`config.mk`:
```
export PLATFORM = ihp-sg13g2
export DESIGN_NAME = bram_reader_2out
export DESIGN_NICKNAME = d
export VERILOG_FILES = /design/src/rtl/bram_frame_pkg.sv /design/src/rtl/bram_reader_2out_buf.sv /design/src/rtl/bram_reader_2out.sv
export SDC_FILE = /design/constraint.sdc
export NUM_CORES = 1
export LEC_CHECK = 0
export ABC_AREA = 1
export ABC_CLOCK_PERIOD_IN_PS = 2100
export BUFFER_PORTS_ARGS = -buffer_cell sg13g2_buf_2
export CAP_MARGIN = 40
export CELL_PAD_IN_SITES_DETAIL_PLACEMENT = 0
export CELL_PAD_IN_SITES_GLOBAL_PLACEMENT = 2
export CORE_MARGIN = 20
export CORE_UTILIZATION = 39
export DETAILED_ROUTE_END_ITERATION = 16
export GPL_ROUTABILITY_DRIVEN = 0
export PLACE_DENSITY_LB_ADDON = 0.1
export SETUP_SLACK_MARGIN = 0.1
export SYNTH_ARGS = -nofsm -noshare
export SYNTH_HDL_FRONTEND = slang
export SYNTH_HIERARCHICAL = 1
export SYNTH_SLANG_ARGS = --single-unit
```
`constraint.sdc`:
```
create_clock -name clk -period 2.1 [get_ports clk]
set_input_delay 0.105 -clock clk [delete_from_list [all_inputs] [get_ports clk]]
set_output_delay 0.105 -clock clk [all_outputs]
set_load 0.01 [all_outputs]
```
`src/rtl/bram_frame_pkg.sv`:
```
// Shared types and helpers for the frame BRAM agents.
// Address width is derived from the frame geometry. The FSM state enum lives here.
package bram_frame_pkg;

  typedef enum logic [1:0] {
    IDLE,
    RUN,
    DRAIN
  } state_t;

  // A degenerate 1-word frame still needs a 1-bit address bus.
  function automatic int frame_addr_w(input int w, input int h);
    if (w * h > 1) return $clog2(w * h);
    else return 1;
  endfunction

endpackage

```
`src/rtl/bram_reader_2out_buf.sv`:
```
// Purpose: 2-entry word FIFO with per-entry a/b taken flags. Latency: 0, a word arriving from BRAM is presented the same cycle.
// Backpressure: an entry stays at the head until both streams have taken it. The caller must never push into a full FIFO.
module bram_reader_2out_buf #(
  parameter int pw = 21
) (
  input  logic          clk,
  input  logic          rst,
  input  logic          i_push,
  input  logic [pw-1:0] i_push_dat,
  input  logic          i_a_rdy,
  input  logic          i_b_rdy,
  output logic          o_a_vld,
  output logic          o_b_vld,
  output logic [pw-1:0] o_head_dat,
  output logic          o_pop,
  output logic [1:0]    o_cnt
);

  logic [pw-1:0] r_dat [2];
  logic [1:0]    r_a_tk;
  logic [1:0]    r_b_tk;
  logic          r_rd_ptr;
  logic          r_wr_ptr;
  logic [1:0]    r_cnt;

  logic w_empty;
  logic w_head_vld;
  logic w_head_a_tk;
  logic w_head_b_tk;
  logic w_a_hs;
  logic w_b_hs;
  logic w_wr;

  // When empty, the word arriving this cycle is the head (flow-through).
  always_comb begin
    w_empty     = (r_cnt == 2'd0);
    w_head_vld  = !w_empty || i_push;
    w_head_a_tk = !w_empty && r_a_tk[r_rd_ptr];
    w_head_b_tk = !w_empty && r_b_tk[r_rd_ptr];
    o_a_vld     = w_head_vld && !w_head_a_tk;
    o_b_vld     = w_head_vld && !w_head_b_tk;
    w_a_hs      = o_a_vld && i_a_rdy;
    w_b_hs      = o_b_vld && i_b_rdy;
    o_pop       = w_head_vld && (w_head_a_tk || w_a_hs) && (w_head_b_tk || w_b_hs);
    w_wr        = i_push && !(w_empty && o_pop);
    o_head_dat  = (w_empty && i_push) ? i_push_dat : r_dat[r_rd_ptr];
    o_cnt       = r_cnt;
  end

  always_ff @(posedge clk or posedge rst) begin
    if (rst) begin
      r_dat[0] <= '0;
      r_dat[1] <= '0;
      r_a_tk   <= '0;
      r_b_tk   <= '0;
      r_rd_ptr <= 1'b0;
      r_wr_ptr <= 1'b0;
      r_cnt    <= 2'd0;
    end else begin
      if (!w_empty) begin
        if (o_pop) begin
          r_a_tk[r_rd_ptr] <= 1'b0;
          r_b_tk[r_rd_ptr] <= 1'b0;
          r_rd_ptr         <= ~r_rd_ptr;
        end else begin
          if (w_a_hs) r_a_tk[r_rd_ptr] <= 1'b1;
          if (w_b_hs) r_b_tk[r_rd_ptr] <= 1'b1;
        end
      end
      // A flow-through word that was half taken keeps its flag when stored.
      if (w_wr) begin
        r_dat[r_wr_ptr]  <= i_push_dat;
        r_a_tk[r_wr_ptr] <= w_empty && w_a_hs;
        r_b_tk[r_wr_ptr] <= w_empty && w_b_hs;
        r_wr_ptr         <= ~r_wr_ptr;
      end
      r_cnt <= r_cnt + {1'b0, i_push} - {1'b0, o_pop};
    end
  end

endmodule

```
`src/rtl/bram_reader_2out.sv`:
```
// Purpose: streams one frame from a double-buffered BRAM and splits each word {a, b} into two valid/ready streams.
// Latency: start at T gives rd_address 0 at T+1 and valid at T+2. Backpressure: reads stall while FIFO plus in-flight reads reach 2. BRAM_READER_2OUT_LAST_EN adds a_last/b_last.
module bram_reader_2out
  import bram_frame_pkg::*;
#(
  parameter int width   = 120,
  parameter int height  = 240,
  parameter int a_width = 13,
  parameter int b_width = 8
) (
`ifdef BRAM_READER_2OUT_LAST_EN
  output logic                                  a_last,
  output logic                                  b_last,
`endif
  input  logic                                  clk,
  input  logic                                  reset,
  input  logic                                  start,
  input  logic                                  bram_index_in,
  output logic                                  idle,
  output logic                                  rd_bram_index,
  output logic [frame_addr_w(width, height)-1:0] rd_address,
  input  logic [a_width+b_width-1:0]            rd_data,
  output logic [a_width-1:0]                    a_data,
  output logic                                  a_valid,
  input  logic                                  a_ready,
  output logic [b_width-1:0]                    b_data,
  output logic                                  b_valid,
  input  logic                                  b_ready
);

  localparam int frame_size = width * height;
  localparam int addr_w     = frame_addr_w(width, height);
  localparam int data_width = a_width + b_width;
`ifdef BRAM_READER_2OUT_LAST_EN
  localparam int pw = data_width + 1;
`else
  localparam int pw = data_width;
`endif
  localparam logic [addr_w-1:0] last_addr = addr_w'(frame_size - 1);

  state_t            r_state;
  state_t            w_next;
  logic              r_rd_bram_index;
  logic [addr_w-1:0] r_addr;
  logic              r_inflight;
  logic              w_issue;
  logic              w_last_addr;
  logic              w_pop;
  logic              w_drain_done;
  logic [1:0]        w_cnt;
  logic [2:0]        w_pending;
  logic [pw-1:0]     w_push_dat;
  logic [pw-1:0]     w_head_dat;

  always_ff @(posedge clk or posedge reset) begin
    if (reset) r_state <= IDLE;
    else       r_state <= w_next;
  end

  always_comb begin
    w_next = r_state;
    case (r_state)
      IDLE:    if (start) w_next = RUN;
      RUN:     if (w_issue && w_last_addr) w_next = DRAIN;
      DRAIN:   if (w_drain_done) w_next = IDLE;
      default: w_next = IDLE;
    endcase
  end

  // Credit counts stored words plus the read whose data lands next cycle.
  always_comb begin
    w_pending    = {1'b0, w_cnt} + {2'b00, r_inflight};
    w_last_addr  = (r_addr == last_addr);
    idle         = (r_state == IDLE);
    w_issue      = (r_state == RUN) && (w_pending < 3'd2);
    w_drain_done = (r_state == DRAIN) && w_pop && (w_pending == 3'd1);
  end

  always_ff @(posedge clk or posedge reset) begin
    if (reset) begin
      r_rd_bram_index <= 1'b0;
      r_addr          <= '0;
      r_inflight      <= 1'b0;
    end else begin
      r_inflight <= w_issue;
      if (idle && start) begin
        r_rd_bram_index <= bram_index_in;
        r_addr          <= '0;
      end else if (w_issue && !w_last_addr) begin
        r_addr <= r_addr + 1'b1;
      end
    end
  end

`ifdef BRAM_READER_2OUT_LAST_EN
  logic r_inflight_last;

  always_ff @(posedge clk or posedge reset) begin
    if (reset) r_inflight_last <= 1'b0;
    else       r_inflight_last <= w_issue && w_last_addr;
  end

  assign w_push_dat = {r_inflight_last, rd_data};
  assign a_last     = a_valid && w_head_dat[pw-1];
  assign b_last     = b_valid && w_head_dat[pw-1];
`else
  assign w_push_dat = rd_data;
`endif

  bram_reader_2out_buf #(
    .pw(pw)
  ) u_buf (
    .clk       (clk),
    .rst       (reset),
    .i_push    (r_inflight),
    .i_push_dat(w_push_dat),
    .i_a_rdy   (a_ready),
    .i_b_rdy   (b_ready),
    .o_a_vld   (a_valid),
    .o_b_vld   (b_valid),
    .o_head_dat(w_head_dat),
    .o_pop     (w_pop),
    .o_cnt     (w_cnt)
  );

  assign rd_bram_index = r_rd_bram_index;
  assign rd_address    = r_addr;
  assign a_data        = w_head_dat[data_width-1:b_width];
  assign b_data        = w_head_dat[b_width-1:0];

endmodule

```
`ihp-sg13g2_excerpts/config.mk`:
```
# From ihp-sg13g2/config.mk (excerpt)
# A value set with ?= is a default, which the design's own settings replace.
export DONT_USE_CELLS += \
sg13g2_lgcp_1 \
sg13g2_sighold \
sg13g2_slgcp_1 \
sg13g2_dfrbp_2
export IO_PLACER_V ?= Metal2
export IO_PLACER_H ?= Metal3
export MIN_ROUTING_LAYER    ?= Metal2
export MAX_ROUTING_LAYER    ?= Metal5
```
`ihp-sg13g2_excerpts/tech.lef`:
```
# From ihp-sg13g2/lef/sg13g2_tech.lef (excerpt)
LAYER Metal2
  TYPE ROUTING ;
  DIRECTION VERTICAL ;
  PITCH 0.48 ;
  WIDTH 0.20 ;
END Metal2
LAYER Metal3
  TYPE ROUTING ;
  DIRECTION HORIZONTAL ;
  PITCH 0.42 ;
  WIDTH 0.20 ;
END Metal3
LAYER Metal4
  TYPE ROUTING ;
  DIRECTION VERTICAL ;
  PITCH 0.48 ;
  WIDTH 0.20 ;
END Metal4
LAYER Metal5
  TYPE ROUTING ;
  DIRECTION HORIZONTAL ;
  PITCH 0.42 ;
  WIDTH 0.20 ;
END Metal5
# From ihp-sg13g2/lef/sg13g2_stdcell.lef (excerpt)
SITE CoreSite
  CLASS CORE ;
  SIZE 0.48 BY 3.78 ;
END CoreSite
```
`ihp-sg13g2_excerpts/setRC.tcl`:
```
# From ihp-sg13g2/setRC.tcl (excerpt)
# Resistance in kohm and capacitance in pF, per um of wire. Final timing uses extracted values instead.
set_layer_rc -layer Metal2 -resistance 2.53519E-03 -capacitance 1.69121E-04
set_layer_rc -layer Metal3 -resistance 1.54329E-03 -capacitance 1.82832E-04
set_layer_rc -layer Metal4 -resistance 6.31424E-04 -capacitance 1.66454E-04
set_layer_rc -layer Metal5 -resistance 6.84051E-04 -capacitance 8.57431E-05
set_wire_rc -signal -resistance 2.07259E-03 -capacitance 1.73072E-04
set_wire_rc -clock -resistance 2.48603E-03 -capacitance 1.44812E-04
```
`ihp-sg13g2_excerpts/cells.lib`:
```
/* An excerpt, not the whole library; the values are those that the flow read. It holds, for a
   selection of cell families, the type with the most total area after synthesis of run 1. Some
   cells of the worst setup path after synthesis of run 1 are included. Delay tables are given for
   some arcs of that path, cut to the rows and columns near its slews and loads. Everything else is
   left out. */
/* ihp-sg13g2/lib/sg13g2_stdcell_typ_1p20V_25C.lib */
library (sg13g2_stdcell_typ_1p20V_25C) {
  delay_model : table_lookup;
  capacitive_load_unit (1,pf);
  leakage_power_unit : "1pW";
  time_unit : "1ns";
  voltage_unit : "1V";
  nom_temperature : 25;
  nom_voltage : 1.2;
  operating_conditions (sg13g2_stdcell_typ_1p20V_25C) {
    process : 1;
    temperature : 25;
    voltage : 1.2;
  }
  lu_table_template (TIMING_DELAY_7x7ds1) {
    variable_1 : input_net_transition;
    variable_2 : total_output_net_capacitance;
  }
  cell (sg13g2_a21oi_1) {
    area : 9.072;
    cell_leakage_power : 114.477;
    pin (Y) {
      direction : "output";
      function : "!((A1*A2)+B1)";
    }
    pin (A1) {
      direction : "input";
      capacitance : 0.00301392;
    }
    pin (A2) {
      direction : "input";
      capacitance : 0.00304949;
    }
    pin (B1) {
      direction : "input";
      capacitance : 0.00287829;
    }
  }
  cell (sg13g2_buf_4) {
    area : 14.5152;
    pin (X) {
      direction : "output";
      function : "A";
      timing () {
        related_pin : "A";
        timing_sense : positive_unate;
        timing_type : combinational;
        cell_rise (TIMING_DELAY_7x7ds1) {
          index_1 ("0.0186, 0.0966");
          index_2 ("0.001, 0.0936");
          values ( \
            "0.0708627, 0.146472", \
            "0.112562, 0.189354" \
          );
        }
      }
    }
    pin (A) {
      direction : "input";
      capacitance : 0.00370215;
    }
  }
  cell (sg13g2_dfrbpq_1) {
    area : 48.9888;
    cell_leakage_power : 510.516;
    pin (Q) {
      direction : "output";
      function : "IQ";
      timing () {
        related_pin : "CLK";
        timing_sense : non_unate;
        timing_type : rising_edge;
        cell_rise (TIMING_DELAY_7x7ds1) {
          index_1 ("0.0186, 0.0966");
          index_2 ("0.001, 0.0234, 0.039");
          values ( \
            "0.156312, 0.221556, 0.264872", \
            "0.193883, 0.259702, 0.303134" \
          );
        }
      }
    }
    pin (CLK) {
      direction : "input";
      capacitance : 0.00276968;
    }
    pin (D) {
      direction : "input";
      capacitance : 0.00141962;
    }
    pin (RESET_B) {
      direction : "input";
      capacitance : 0.00508666;
    }
    ff (IQ,IQN) {
      clear : "RESET_B'";
      clocked_on : "CLK";
      next_state : "D";
    }
  }
  cell (sg13g2_inv_4) {
    area : 10.8864;
    pin (Y) {
      direction : "output";
      function : "!(A)";
      timing () {
        related_pin : "A";
        timing_sense : negative_unate;
        timing_type : combinational;
        cell_rise (TIMING_DELAY_7x7ds1) {
          index_1 ("0.0186, 0.0966");
          index_2 ("0.001, 0.0936");
          values ( \
            "0.01671, 0.0844096", \
            "0.031066, 0.126824" \
          );
        }
      }
    }
    pin (A) {
      direction : "input";
      capacitance : 0.0112211;
    }
  }
  cell (sg13g2_nand2_1) {
    area : 7.2576;
    cell_leakage_power : 81.2456;
    pin (Y) {
      direction : "output";
      function : "!(A*B)";
      timing () {
        related_pin : "A";
        timing_sense : negative_unate;
        timing_type : combinational;
        cell_fall (TIMING_DELAY_7x7ds1) {
          index_1 ("0.0186, 0.0966, 0.174");
          index_2 ("0.001, 0.0234, 0.039");
          values ( \
            "0.0301493, 0.124142, 0.187883", \
            "0.0529312, 0.165599, 0.230177", \
            "0.0657727, 0.201198, 0.27019" \
          );
        }
      }
    }
    pin (A) {
      direction : "input";
      capacitance : 0.00288593;
    }
    pin (B) {
      direction : "input";
      capacitance : 0.00297812;
    }
  }
  cell (sg13g2_nor2_1) {
    area : 7.2576;
    cell_leakage_power : 82.9235;
    pin (Y) {
      direction : "output";
      function : "!(A+B)";
    }
    pin (A) {
      direction : "input";
      capacitance : 0.00304068;
    }
    pin (B) {
      direction : "input";
      capacitance : 0.00291906;
    }
  }
  cell (sg13g2_nor2_2) {
    area : 10.8864;
    pin (Y) {
      direction : "output";
      function : "!(A+B)";
      timing () {
        related_pin : "A";
        timing_sense : negative_unate;
        timing_type : combinational;
        cell_fall (TIMING_DELAY_7x7ds1) {
          index_1 ("0.0186, 0.0966");
          index_2 ("0.0234, 0.039");
          values ( \
            "0.0508169, 0.0683908", \
            "0.091966, 0.11369" \
          );
        }
      }
      timing () {
        related_pin : "B";
        timing_sense : negative_unate;
        timing_type : combinational;
        cell_fall (TIMING_DELAY_7x7ds1) {
          index_1 ("0.0186, 0.0966, 0.174");
          index_2 ("0.001, 0.0234");
          values ( \
            "0.0197571, 0.0476104", \
            "0.0386333, 0.0870498", \
            "0.0485818, 0.112864" \
          );
        }
      }
    }
    pin (A) {
      direction : "input";
      capacitance : 0.00580332;
    }
    pin (B) {
      direction : "input";
      capacitance : 0.00560432;
    }
  }
  cell (sg13g2_o21ai_1) {
    area : 9.072;
    pin (Y) {
      direction : "output";
      function : "!((A1+A2)*B1)";
      timing () {
        related_pin : "A2";
        timing_sense : negative_unate;
        timing_type : combinational;
        cell_rise (TIMING_DELAY_7x7ds1) {
          index_1 ("0.0186, 0.0966");
          index_2 ("0.001, 0.0234");
          values ( \
            "0.0584838, 0.216364", \
            "0.0878974, 0.251992" \
          );
        }
      }
    }
    pin (A1) {
      direction : "input";
      capacitance : 0.00337155;
    }
    pin (A2) {
      direction : "input";
      capacitance : 0.0033406;
    }
    pin (B1) {
      direction : "input";
      capacitance : 0.00320963;
    }
  }
}
```
# Word level (Yosys, flattened, before mapping)
# Cells that the tools add are included.
# totals
latch_bits,0
mem_bits_rw,0
reg_bits,69
rom_bits,0
output_inout_bits,40
mem_count,0
# classes
reduce_logical,35
eq_ne,7
multipliers,0
n_lt_le_gt_ge,8
n_bitwise,10
n_mux,31
n_addsub,4
n_div,0
n_shift,0
# ops
cell,n
$mux 21,5
$bwmux 42,1
$mux 15,2
$logic_and 1x1->1,22
$mux 2,11
$demux 21 s1,1
$add 15x1->15 const B,1
$eq 15x15->1 const B,1
$mux 1,6
$ne 2x2->1 const B,3
$pmux 2 s3,1
$logic_not 1->1,5
$and 2x2->2,2
$bwmux 2,2
$ge 2x2->1 const B,2
$logic_not 2->1,2
$lt 1x2->1 const B,2
$not 1->2,2
$or 2x2->2,2
$add 2x1->3,1
$eq 3x1->1 const B,1
$logic_or 1x1->1,3
$lt 3x2->1 const B,1
$not 1->1,3
other kinds (11),13

# Depth between registers and ports, before layout
# Gate-level depths: netlist of run 1.
# depth
ltp_word,13
ltp_mapped,11
depth_no_buf,11

# By module
# The synthesis of run 1 kept the hierarchy.
# modules_own_cells
module,n_inst,cells_per_inst,area_each_um2,seq_area_each_um2
bram_reader_2out_buf,1,359,5000.5,2449.4
bram_reader_2out,1,120,1799.9,930.8

# Worst setup path before layout of run 1
# Ideal clock, no wire load.
# synth_timing
path_kind,register to register
from,register u_buf.r_cnt[0] (netlist: u_buf/o_cnt[0])
to,register u_buf/r_dat[10] (netlist bit)
setup_ps,116
path_stages_with_launch,11
setup_slack_ps,876
arrival_ps,1108
path_cell_list,dfrbpq_1 > nor2_2 > inv_4 > nor2_2 > o21ai_1 > nand3_1 > nand3_1 > buf_4 > buf_4 > nand2_1 > nand2_1
# synth_between
elab_chain_len,12
# synth_lines
element,line_no,source
start: declaration,bram_reader_2out_buf.sv:24,logic [1:0] r_cnt;
start signal: assignment,bram_reader_2out_buf.sv:77,"r_cnt <= r_cnt + {1'b0, i_push} - {1'b0, o_pop};"
$logic_not 2->1 (*),bram_reader_2out_buf.sv:36,w_empty = (r_cnt == 2'd0);
$logic_not 1->1,"bram_reader_2out_buf.sv:37, bram_reader_2out_buf.sv:38, bram_reader_2out_buf.sv:39",
$logic_and 1x1->1,bram_reader_2out_buf.sv:38,w_head_a_tk = !w_empty && r_a_tk[r_rd_ptr];
$logic_not 1->1,bram_reader_2out_buf.sv:40,o_a_vld = w_head_vld && !w_head_a_tk;
$logic_and 1x1->1,bram_reader_2out_buf.sv:40,
$logic_and 1x1->1,bram_reader_2out_buf.sv:42,w_a_hs = o_a_vld && i_a_rdy;
$logic_or 1x1->1,bram_reader_2out_buf.sv:44,o_pop = w_head_vld && (w_head_a_tk || w_a_hs) && (w_head_b_tk || w_b_hs);
$logic_and 1x1->1 (2 in series),bram_reader_2out_buf.sv:44,
$logic_and 1x1->1 (*),bram_reader_2out_buf.sv:45,w_wr = i_push && !(w_empty && o_pop);
$logic_not 1->1 (*),bram_reader_2out_buf.sv:45,
$logic_and 1x1->1 (*),bram_reader_2out_buf.sv:45,
end signal: indexed assignment,bram_reader_2out_buf.sv:72,r_dat[r_wr_ptr] <= i_push_dat;
end: declaration,bram_reader_2out_buf.sv:19,logic [pw-1:0] r_dat [2];
# Every way passes the cells marked *; elsewhere a longest branch is shown, timed or not.
# A chain may end at the register's enable or synchronous reset.

# Final worst setup path of run 1
# layout_timing
from,register u_buf.r_cnt[0] (netlist: u_buf/o_cnt[0])
to,register u_buf.r_b_tk[1]
# layout_between
elab_chain_len,13
# layout_lines
element,line_no,source
$logic_not 2->1 (*),bram_reader_2out_buf.sv:36,
$logic_not 1->1,"bram_reader_2out_buf.sv:37, bram_reader_2out_buf.sv:38, bram_reader_2out_buf.sv:39",
$logic_and 1x1->1,bram_reader_2out_buf.sv:38,
$logic_not 1->1,bram_reader_2out_buf.sv:40,
$logic_and 1x1->1,bram_reader_2out_buf.sv:40,
$logic_and 1x1->1,bram_reader_2out_buf.sv:42,
$logic_or 1x1->1,bram_reader_2out_buf.sv:44,
$logic_and 1x1->1 (2 in series),bram_reader_2out_buf.sv:44,
$mux 2 / $logic_and 1x1->1 (equally long branches),"bram_reader_2out_buf.sv:61, bram_reader_2out_buf.sv:45",
$mux 2 / $logic_not 1->1 (equally long branches),"bram_reader_2out_buf.sv:60, bram_reader_2out_buf.sv:45",
$bwmux 2 / $logic_and 1x1->1 (equally long branches),"bram_reader_2out_buf.sv:74, bram_reader_2out_buf.sv:45",
$mux 2 (*),bram_reader_2out_buf.sv:71,if (w_wr) begin
end signal: indexed assignment,bram_reader_2out_buf.sv:74,r_b_tk[r_wr_ptr] <= w_empty && w_b_hs;
end: declaration,bram_reader_2out_buf.sv:21,logic [1:0] r_b_tk;
# Marked as above.

# The excerpt's cells in the synthesized netlist of run 1
# synth_cells_by_type
cell_type,n,area_um2
dfrbpq_1,69,3380.2
nand2_1,165,1197.5
nor2_1,50,362.9
a21oi_1,32,290.3
o21ai_1,29,263.1
nor2_2,7,76.2
buf_4,5,72.6
inv_4,2,21.8
types not in the excerpt (19),120,1135.8
all cells,479,6800.4

# Slew, load and delay along the worst setup path after synthesis of run 1
# Ideal clock, no wire load.
# synth_path_start
path_kind,register to register
launch_clock_arrival_ns,0.0000
# synth_path_arcs
cell_type,arc,edges,input_slew_ns,load_pF,arc_delay_ns,t_out_ns
dfrbpq_1,CLK to Q,rise to rise,0.0000,0.0170,0.1938,0.1938
nor2_2,A to Y,rise to fall,0.0785,0.0358,0.0989,0.2927
inv_4,A to Y,fall to rise,0.0754,0.0118,0.0374,0.3302
nor2_2,B to Y,rise to fall,0.0298,0.0185,0.0465,0.3767
o21ai_1,A2 to Y,fall to rise,0.0444,0.0124,0.1499,0.5266
nand3_1,B to Y,rise to fall,0.1589,0.0144,0.1861,0.7127
nand3_1,A to Y,fall to rise,0.1561,0.0039,0.0711,0.7838
buf_4,A to X,rise to rise,0.0564,0.0445,0.1269,0.9107
buf_4,A to X,rise to rise,0.0614,0.0293,0.1171,1.0277
nand2_1,A to Y,rise to fall,0.0474,0.0029,0.0469,1.0747
nand2_1,B to Y,fall to rise,0.0344,0.0014,0.0329,1.1076
# synth_path_end
arrival_ns,1.1076
required_time_ns,1.9835
setup_slack_ns,0.8759

==> flow_summary.toml, run 1 <==
[finish]
n_fill_cell = 1059
diodes = 0
area_growth_pct = 21.08
drive_above_1_share = 0.1802
fin_util = 0.4871
final_cell_area_um2 = 8234
nets = 634
fin_cells = 616

[timing]
maxSlewViolCount = 0
timing.final.crit_period_ns = 1.744
hold_viol = 0
tightest_slew_ns = 0.3517
setup_ws_ns = 0.3561
tns_ns = 0
finalSetupViolations = 0
finalCritPeriodShare = 0.8304
fmax_mhz = 573.4
rsz0062_at_grt = "false"
slew-limit-headroom = 0.8597
fin_skew_ns = 0.003985
hold_slack_ns = 0.04482
drv_fanout = 1

[synth]
syn_area_per_cell_um2 = 14.20
synth_nets = 506
synth_cells = 479
netlist_area_um2 = 6800
synth_seq_cells = 69
yosysUniqueCellTypes = 27
yosys_warnings = 4
ys_seq_area_frac = 0.4971

[cts]
h-tree-depth = 4
clock_latency_ns = 0.33
cts_setup_buffers = 0
cts_tree = "done"
cts_resized = 0
cts_buffers = 17
clk_pin_slew_ns = 0.03
cts_sinks = 69
cts.root.buffer_cell = "buf_4"
cts_buffer_depth = 2

[global_routing]
overflow = 0
grt_max_degree = 17
grt_antenna_before_repair = 0
grtUsageTotal = 0.06381
grt_pass1_vias = 3536
grt_busiest_layer = "Metal2"
use_metal3 = 0.1075
grt_pass1_wl_um = 21290
use_metal2 = 0.1526
grtUsagemetal4 = 0

[power_and_ir_drop]
p_leak_nw = 577.4
finalPower_mw = 5.704
peakVddDrop_mv = 8.380
p_per_area_nw_per_um2 = 692.7

[worst_setup_path]
critical_path_buf_inv_count = 3
worstSetupPathType = "flop to flop"
slowest_stage = "nand3_1"
startpoint_type = "flop"
critPathCaptureType = "flop"
cpPeakStageDelay_ns = 0.33
cp_max_fo = 8
crit_arrival_ns = 1.96
critPathRequiredTime_ns = 2.31
r2r_slack_ns = 0.36
path_cells = "nor2_2 -> buf_2 -> inv_4 -> nor2_2 -> o21ai_1 -> nand3_1 -> nand3_1 -> buf_1 -> nand2_1 -> nand2_1"
crit_family = "simple AND/OR/NAND/NOR gates"

[detailed_routing]
via_per_inst = 5.375
wirelength_um = 13240
wl_per_cell_um = 21.49
drc = 0
drtPass1Iterations = 4
drtIter0Drc = 103
ant_nets = 0
vias = 3311

[placed_design]
dpl.hpwl_um = 10260
place_area_um2 = 7423
portBuffers = 66
dp.cells = 566
place_ws_ns = 0.3530

[die]
chipWidth_um = 172.1
taps = 0
chipHeight_um = 172.1
start_util = 0.4023
placementRows = 34
core-area_um2 = 16900
die_area_um2 = 29600
pin_count = 67

[outcome]
outcome = "finished, violations left"
violations = "max-fanout violations"

[job]
maxCapViolCount = 0

[hold_path]
hold_path_class = "primary input to flop"
[area by class of cell]
type                    count  area, um2  area share
clock buffers              17      391.9     0.04760
clock inverters            11      59.88    0.007272
inverters                  36      250.4     0.03041
multi-input cells         355       2898      0.3519
flip-flops and latches     69       3380      0.4105
repair buffers            128       1254      0.1523
[cells in the final DEF, fill, tap and decap left out, drive strengths merged]
cell / netlist / layout
a21o: 2 / 2
a21oi: 32 / 32
and2: 3 / 3
buf: 19 / 123
dfrbpq: 69 / 69
dlygate4sd3: 0 / 22
inv: 36 / 47
mux2: 1 / 1
nand2: 171 / 171
nand2b: 22 / 22
nand3: 14 / 14
nand4: 1 / 1
nor2: 57 / 57
nor2b: 5 / 5
nor3: 16 / 16
o21ai: 29 / 29
or2: 1 / 1
xnor2: 1 / 1
[report_power, final]
group	internal [mW]	switching, mW	total [mW]
combinational	0.855	1.16	2.02
sequential	2.52	0.198	2.72
clock	0.589	0.375	0.965
total	3.97	1.74	5.70
[flip-flops by register name (all words and copies together), names as in the netlist]
| name | count |
|---|---|
| u_buf/r_dat | 42 |
| rd_address | 15 |
| r_state | 2 |
| u_buf/o_cnt | 2 |
| u_buf/r_a_tk | 2 |
| u_buf/r_b_tk | 2 |
| r_inflight | 1 |
| rd_bram_index | 1 |
| u_buf/r_rd_ptr | 1 |
| u_buf/r_wr_ptr | 1 |
[path summary, 6_finish.rpt]
check,cells after the start,startpoint,endpoint
setup / recovery,10,u_buf/o_cnt[0],u_buf/r_b_tk[1]
hold / removal,4,start,rd_address[2]
setup reg to reg,10,u_buf/o_cnt[0],u_buf/r_b_tk[1]
hold reg to reg,2,u_buf/r_dat[23],u_buf/r_dat[23]
max in group asynchronous,4,reset,u_buf/r_dat[38]
min in group asynchronous,2,reset,rd_address[6]
[cells in the mapped netlist, drive strengths merged]
master / instances / area share
nand2: 171 / 0.19
dfrbpq: 69 / 0.50
nor2: 57 / 0.065
inv: 36 / 0.037
a21oi: 32 / 0.043
o21ai: 29 / 0.039
nand2b: 22 / 0.030
buf: 19 / 0.040
nor3: 16 / 0.022
nand3: 14 / 0.019
nor2b: 5 / 0.0077
and2: 3 / 0.0040
a21o: 2 / 0.0037
mux2: 1 / 0.0027
nand4: 1 / 0.0016
or2: 1 / 0.0013
xnor2: 1 / 0.0021
[worst register-to-register path, stage delays in order, from the launching register on]
cell and delay (ns):
dfrbpq_1 0.21, nor2_2 0.15, buf_2 0.14, inv_4 0.03
nor2_2 0.10, o21ai_1 0.14, nand3_1 0.14, nand3_1 0.33
buf_1 0.26, nand2_1 0.08, nand2_1 0.06
[cells by family (layout without fill, tap and decap cells)]
group / Yosys count / in the layout / share of synthesized area
buf+inv: 55 / 192 / 0.07684
simple gates: 290 / 290 / 0.3362
xor+xnor: 1 / 1 / 0.002134
mux: 1 / 1 / 0.002668
flops: 69 / 69 / 0.4971
compound gates: 63 / 63 / 0.08511
[metal layers]
| layer | part of all wire | wire length, um |
|---|---|---|
| Metal4 | 0.0069 | 92 |
| Metal3 | 0.45 | 6005 |
| Metal5 | 0.00023 | 3 |
| Metal2 | 0.54 | 7136 |
[what timing repair did]
| item | CTS | global route |
|---|---|---|
| endpoints found under the hold margin | 43 | 0 |
| setup endpoints to repair | 0 | 0 |
| hold buffers | 22 | 0 |
No activity file was read; power rests on OpenSTA's default activity.
==> run 2, diff against run 1 <==
- ABC_CLOCK_PERIOD_IN_PS: 2100 -> 1500
- CORE_UTILIZATION: 39 -> 32
- clock period: 2.1 -> 1.5 ns (I/O delays scaled with it)
==> flow_summary.toml, run 2 (synthesized netlist as in run 1, its figures left out) <==
[outcome]
outcome = "finished, violations left"
violations = "max-fanout violations"

[die]
core-area_um2 = 20340
chipWidth_um = 185.8
die_area_um2 = 34510
pin_count = 67
placementRows = 37
chipHeight_um = 185.8
taps = 0
start_util = 0.3343

[placed_design]
portBuffers = 66
dpl.hpwl_um = 11090
place_ws_ns = 0.08320
place_area_um2 = 7510

[timing]
tns_ns = 0
maxSlewViolCount = 0
setup_ws_ns = 0.1840
slew-limit-headroom = 0.9001
drv_fanout = 1
rsz0062_at_grt = "true"
fmax_mhz = 759.9
finalSetupViolations = 0
fin_skew_ns = 0.002930
finalCritPeriodShare = 0.8773
timing.final.crit_period_ns = 1.316
hold_slack_ns = 0.1386
tightest_slew_ns = 0.2506
hold_viol = 0

[finish]
multi_input_area_um2 = 2912
n_fill_cell = 1286
final_cell_area_um2 = 9007
final_common_cell = "nand2_1"
area_growth_pct = 32.44
fin_util = 0.4428
final-seq-area_um2 = 3386
largest_register_ffs = 42
regMostFlops = "u_buf/r_dat"
final_cell_mix = "nand2_1, buf_2, dfrbpq_1"
nets = 652
diodes = 0
drive_above_1_share = 0.2256

[detailed_routing]
drtIter0Drc = 144
via_per_inst = 5.237
ant_nets = 0
vias = 3320
wirelength_um = 14430
drc = 0
wl_per_cell_um = 22.76
drtPass1Iterations = 4

[cts]
cts.root.buffer_cell = "buf_8"
clk_pin_slew_ns = 0.03
h-tree-depth = 4
cts_buffer_depth = 2
cts_buffers = 17
cts_tree = "done"
clock_latency_ns = 0.29
cts_sinks = 69

[job]
maxCapViolCount = 0

[worst_setup_path]
slowest_stage = "dfrbpq_2"
ff2ff_path_depth = 11
r2r-start = "u_buf/o_cnt[0]"
cp_num_cells = 11
reg2reg_to = "u_buf/r_a_tk[0]"
cpPeakStageDelay_ns = 0.20
critPathRequiredTime_ns = 1.67
crit_family = "simple AND/OR/NAND/NOR gates"
r2r_slack_ns = 0.18
critical_path_buf_inv_count = 3
critPathCaptureType = "flop"
path_cells = "nor2_2 -> buf_8 -> nor3_1 -> nor2_1 -> o21ai_1 -> nand3_1 -> nand3_1 -> buf_8 -> buf_4 -> nand2_1 -> nand2_1"
cp_max_fo = 8
startpoint_type = "flop"
worstSetupPathType = "flop to flop"
crit_arrival_ns = 1.49

[global_routing]
grt_pass1_wl_um = 22840
overflow = 0
grtUsageTotal = 0.05821
grt_antenna_before_repair = 0
grt_pass1_vias = 3518
grt_max_degree = 17

[hold_path]
hold_path_class = "primary input to async pin"

[power_and_ir_drop]
p_leak_nw = 763.8
p_per_area_nw_per_um2 = 1048
peakVddDrop_mv = 17.78
[run 2: cell types whose count changed in the layout (fill, tap and decap cells not counted), moves of 2 or more]
cell | before | now
nand2_2 | 6 | 8
buf_4 | 1 | 8
buf_8 | 16 | 13
nand2_1 | 165 | 163
dfrbpq_2 | 0 | 3
buf_1 | 37 | 29
buf_16 | 0 | 16
dfrbpq_1 | 69 | 66
buf_2 | 69 | 75
[run 2: how the worst max path moves through the flow]
stage / to / from
finish: u_buf/r_a_tk[0] / u_buf/o_cnt[0]
global route: u_buf/r_a_tk[1] / u_buf/o_cnt[0]
CTS: u_buf/r_dat[41] / u_buf/o_cnt[0]
detailed placement: a_data[2] / u_buf/r_rd_ptr
global placement: a_data[5] / u_buf/r_rd_ptr
floorplan: u_buf/r_dat[10] / u_buf/o_cnt[0]
[run 2: repair_timing]
action | in CTS | in global routing
endpoints found under the hold margin | 43 | 0
resized for setup | 14 | 41
setup buffers | 3 | 7
pin swaps | 2 | 8
setup endpoints to repair | 19 | 69
hold buffers | 22 | 0
[run 2: final cells by class]
cell class / count / area share
Clock buffer: 17 / 0.08320
Clock inverter: 11 / 0.006648
Sequential cell: 69 / 0.3759
Inverter: 36 / 0.02780
Timing Repair Buffer: 146 / 0.1831
Multi-Input combinational cell: 355 / 0.3233
[run 2: worst reg2reg max path, stage by stage, from the launching register on]
cell	delay, ns
dfrbpq_2	0.20
nor2_2	0.06
buf_8	0.09
nor3_1	0.09
nor2_1	0.07
o21ai_1	0.06
nand3_1	0.17
nand3_1	0.12
buf_8	0.11
buf_4	0.12
nand2_1	0.06
nand2_1	0.04
[run 2: where the power goes]
part / internal (mW) / switching (mW) / total, mW
sequential: 3.54 / 0.283 / 3.83
clock: 1.61 / 0.680 / 2.29
combinational: 1.57 / 1.75 / 3.32
[run 2: layer usage]
metal / vias up / routed length, um / track usage
Metal3: 15 / 6624 / 0.09627
Metal4: 0 / 50 / 0
Metal2: 1445 / 7757 / 0.1415
Metal1: 1860 / - / -
Metal5: - / 0 / 0
[run 2: metrics by stage]
step	std cells	total power [mW]
floorplan	479	5.766
global placement	574	6.782
detailed placement	574	6.806
CTS	627	9.249
global route	634	10.03
finish	634	9.443
==> run 3, diff against run 2 <==
- REMOVE_ABC_BUFFERS: not set -> 1
==> flow_summary.toml, run 3 (synthesized netlist as in run 1, its figures left out) <==
[die]
die_area_um2 = 34510
chipHeight_um = 185.8
core-area_um2 = 20340
chipWidth_um = 185.8
pin_count = 67
start_util = 0.3343
placementRows = 37
taps = 0

[detailed_routing]
wl_per_cell_um = 22.52
drtPass1Iterations = 4
wirelength_um = 14050
ant_nets = 0
drc = 0
via_per_inst = 5.271
drtIter0Drc = 101
vias = 3289

[power_and_ir_drop]
power_frac_clock = 0.247
peakVddDrop_mv = 43.81
comb_power_share = 0.339
finalPower_mw = 9.227
intPower_mw = 6.597
p_leak_nw = 767.6
p_per_area_nw_per_um2 = 1041
switching_power_mw = 2.629
pwr-share-seq = 0.415
power_switching_share = 0.2850

[job]
maxCapViolCount = 0

[worst_setup_path]
critPathRequiredTime_ns = 1.68
crit_arrival_ns = 1.51
cp_max_fo = 7
ff2ff_path_depth = 11
r2r_slack_ns = 0.17
reg2reg_to = "u_buf/r_dat[3]"
r2r-start = "u_buf/o_cnt[0]"
crit_family = "simple AND/OR/NAND/NOR gates"
critical_path_buf_inv_count = 3
path_cells = "nor2_2 -> buf_8 -> nor3_1 -> nor2_1 -> o21ai_1 -> nand3_1 -> nand3_1 -> buf_8 -> buf_2 -> nand2_1 -> nand2_1"
startpoint_type = "flop"
cp_num_cells = 11
cpPeakStageDelay_ns = 0.20
worstSetupPathType = "flop to flop"
critPathCaptureType = "flop"
startpoint = "u_buf/o_cnt[0]"
endpoint = "u_buf/r_dat[3]"
slowest_stage = "dfrbpq_2"

[cts]
cts_buffers = 17
cts_buffer_depth = 2
clk_pin_slew_ns = 0.03
cts_tree = "done"
cts.root.buffer_cell = "buf_8"
clock_latency_ns = 0.30
h-tree-depth = 4
cts_sinks = 69

[outcome]
violations = "max-fanout violations"
outcome = "finished, violations left"

[finish]
fin_cells = 624
final_common_cell = "nand2_1"
area_growth_pct = 30.39
final_cell_mix = "nand2_1, buf_2, dfrbpq_1"
n_fill_cell = 1301
largest_register_ffs = 42
nets = 642
drive_above_1_share = 0.2292
diodes = 0
regMostFlops = "u_buf/r_dat"

[placed_design]
dpl.hpwl_um = 11040
place_ws_ns = 0.1107
dp.cells = 572
portBuffers = 66

[timing]
rsz0062_at_grt = "true"
hold_slack_ns = 0.09051
finalSetupViolations = 0
maxSlewViolCount = 0
tightest_slew_ns = 0.2597
tns_ns = 0
fin_skew_ns = 0.01284
slew-limit-headroom = 0.8964
hold_viol = 0
drv_fanout = 1
fmax_mhz = 753.6
setup_ws_ns = 0.1731
timing.final.crit_period_ns = 1.327
finalCritPeriodShare = 0.8846

[hold_path]
min_path_cells = 4
hold_path_class = "primary input to flop"

[global_routing]
grt_pass1_wl_um = 22270
grt_pass1_vias = 3485
grt_antenna_before_repair = 0
grtUsageTotal = 0.05732
overflow = 0
grt_max_degree = 17
==> run 3: stage by stage <==
stage                     cell area [um2]  utilization
after floorplan                      6528            -
after global placement               7504       0.3689
after detailed placement             7504       0.3689
after CTS                            8702       0.4278
after global routing                 8867       0.4359
final                                8867       0.4359
==> run 3: worst min-delay path by stage <==
| stage | start | to | slack [ns] |
|---|---|---|---|
| 3_3_place_gp | rd_data[13] | u_buf/r_dat[13] | 0.25 |
| 2_1_floorplan | rd_data[0] | u_buf/r_dat[21] | 0.17 |
| 5_1_grt | start | r_state[0] | 0.1 |
| 3_5_place_dp | rd_data[13] | u_buf/r_dat[34] | 0.26 |
| 6_report | start | rd_address[9] | 0.09 |
| 4_1_cts | start | rd_address[12] | 0.08 |
==> run 3: final cells by class <==
class                           count  area (um2)  area share
Clock buffer                       17       749.3     0.08451
Clock inverter                     11       59.88    0.006753
Multi-Input combinational cell    355        2919      0.3292
Inverter                           36       250.4     0.02824
Timing Repair Buffer              136        1502      0.1694
Sequential cell                    69        3386      0.3818
==> run 3: tightest hold or removal path, cell delays in order <==
cell,delay [ns]
buf_2,0.05
nand2_1,0.07
inv_2,0.09
nor3_1,0.06
==> run 3: metal layers <==
| metal | global-route usage | wire length [um] | vias up |
|---|---|---|---|
| Metal1 | - | - | 1842 |
| Metal2 | 0.1383 | 7443 | 1439 |
| Metal3 | 0.09556 | 6509 | 8 |
| Metal4 | 0 | 99 | 0 |
| Metal5 | 0 | 0 | - |
==> run 3: repair_timing <==
item	in CTS	in global routing
pin swaps	1	5
setup buffers	1	1
endpoints found under the setup margin	22	68
endpoints found under the hold margin	43	0
gates resized for setup	9	35
hold buffers	22	0
==> run 3: power by group through the flow <==
stage	clock network (mW)	registers [mW]	logic [mW]
CTS	2.32	3.82	3.02
global placement	0	3.83	2.93
detailed placement	0	3.84	2.94
global route	2.40	3.89	3.54
floorplan	0	3.79	1.73
finish	2.28	3.83	3.13
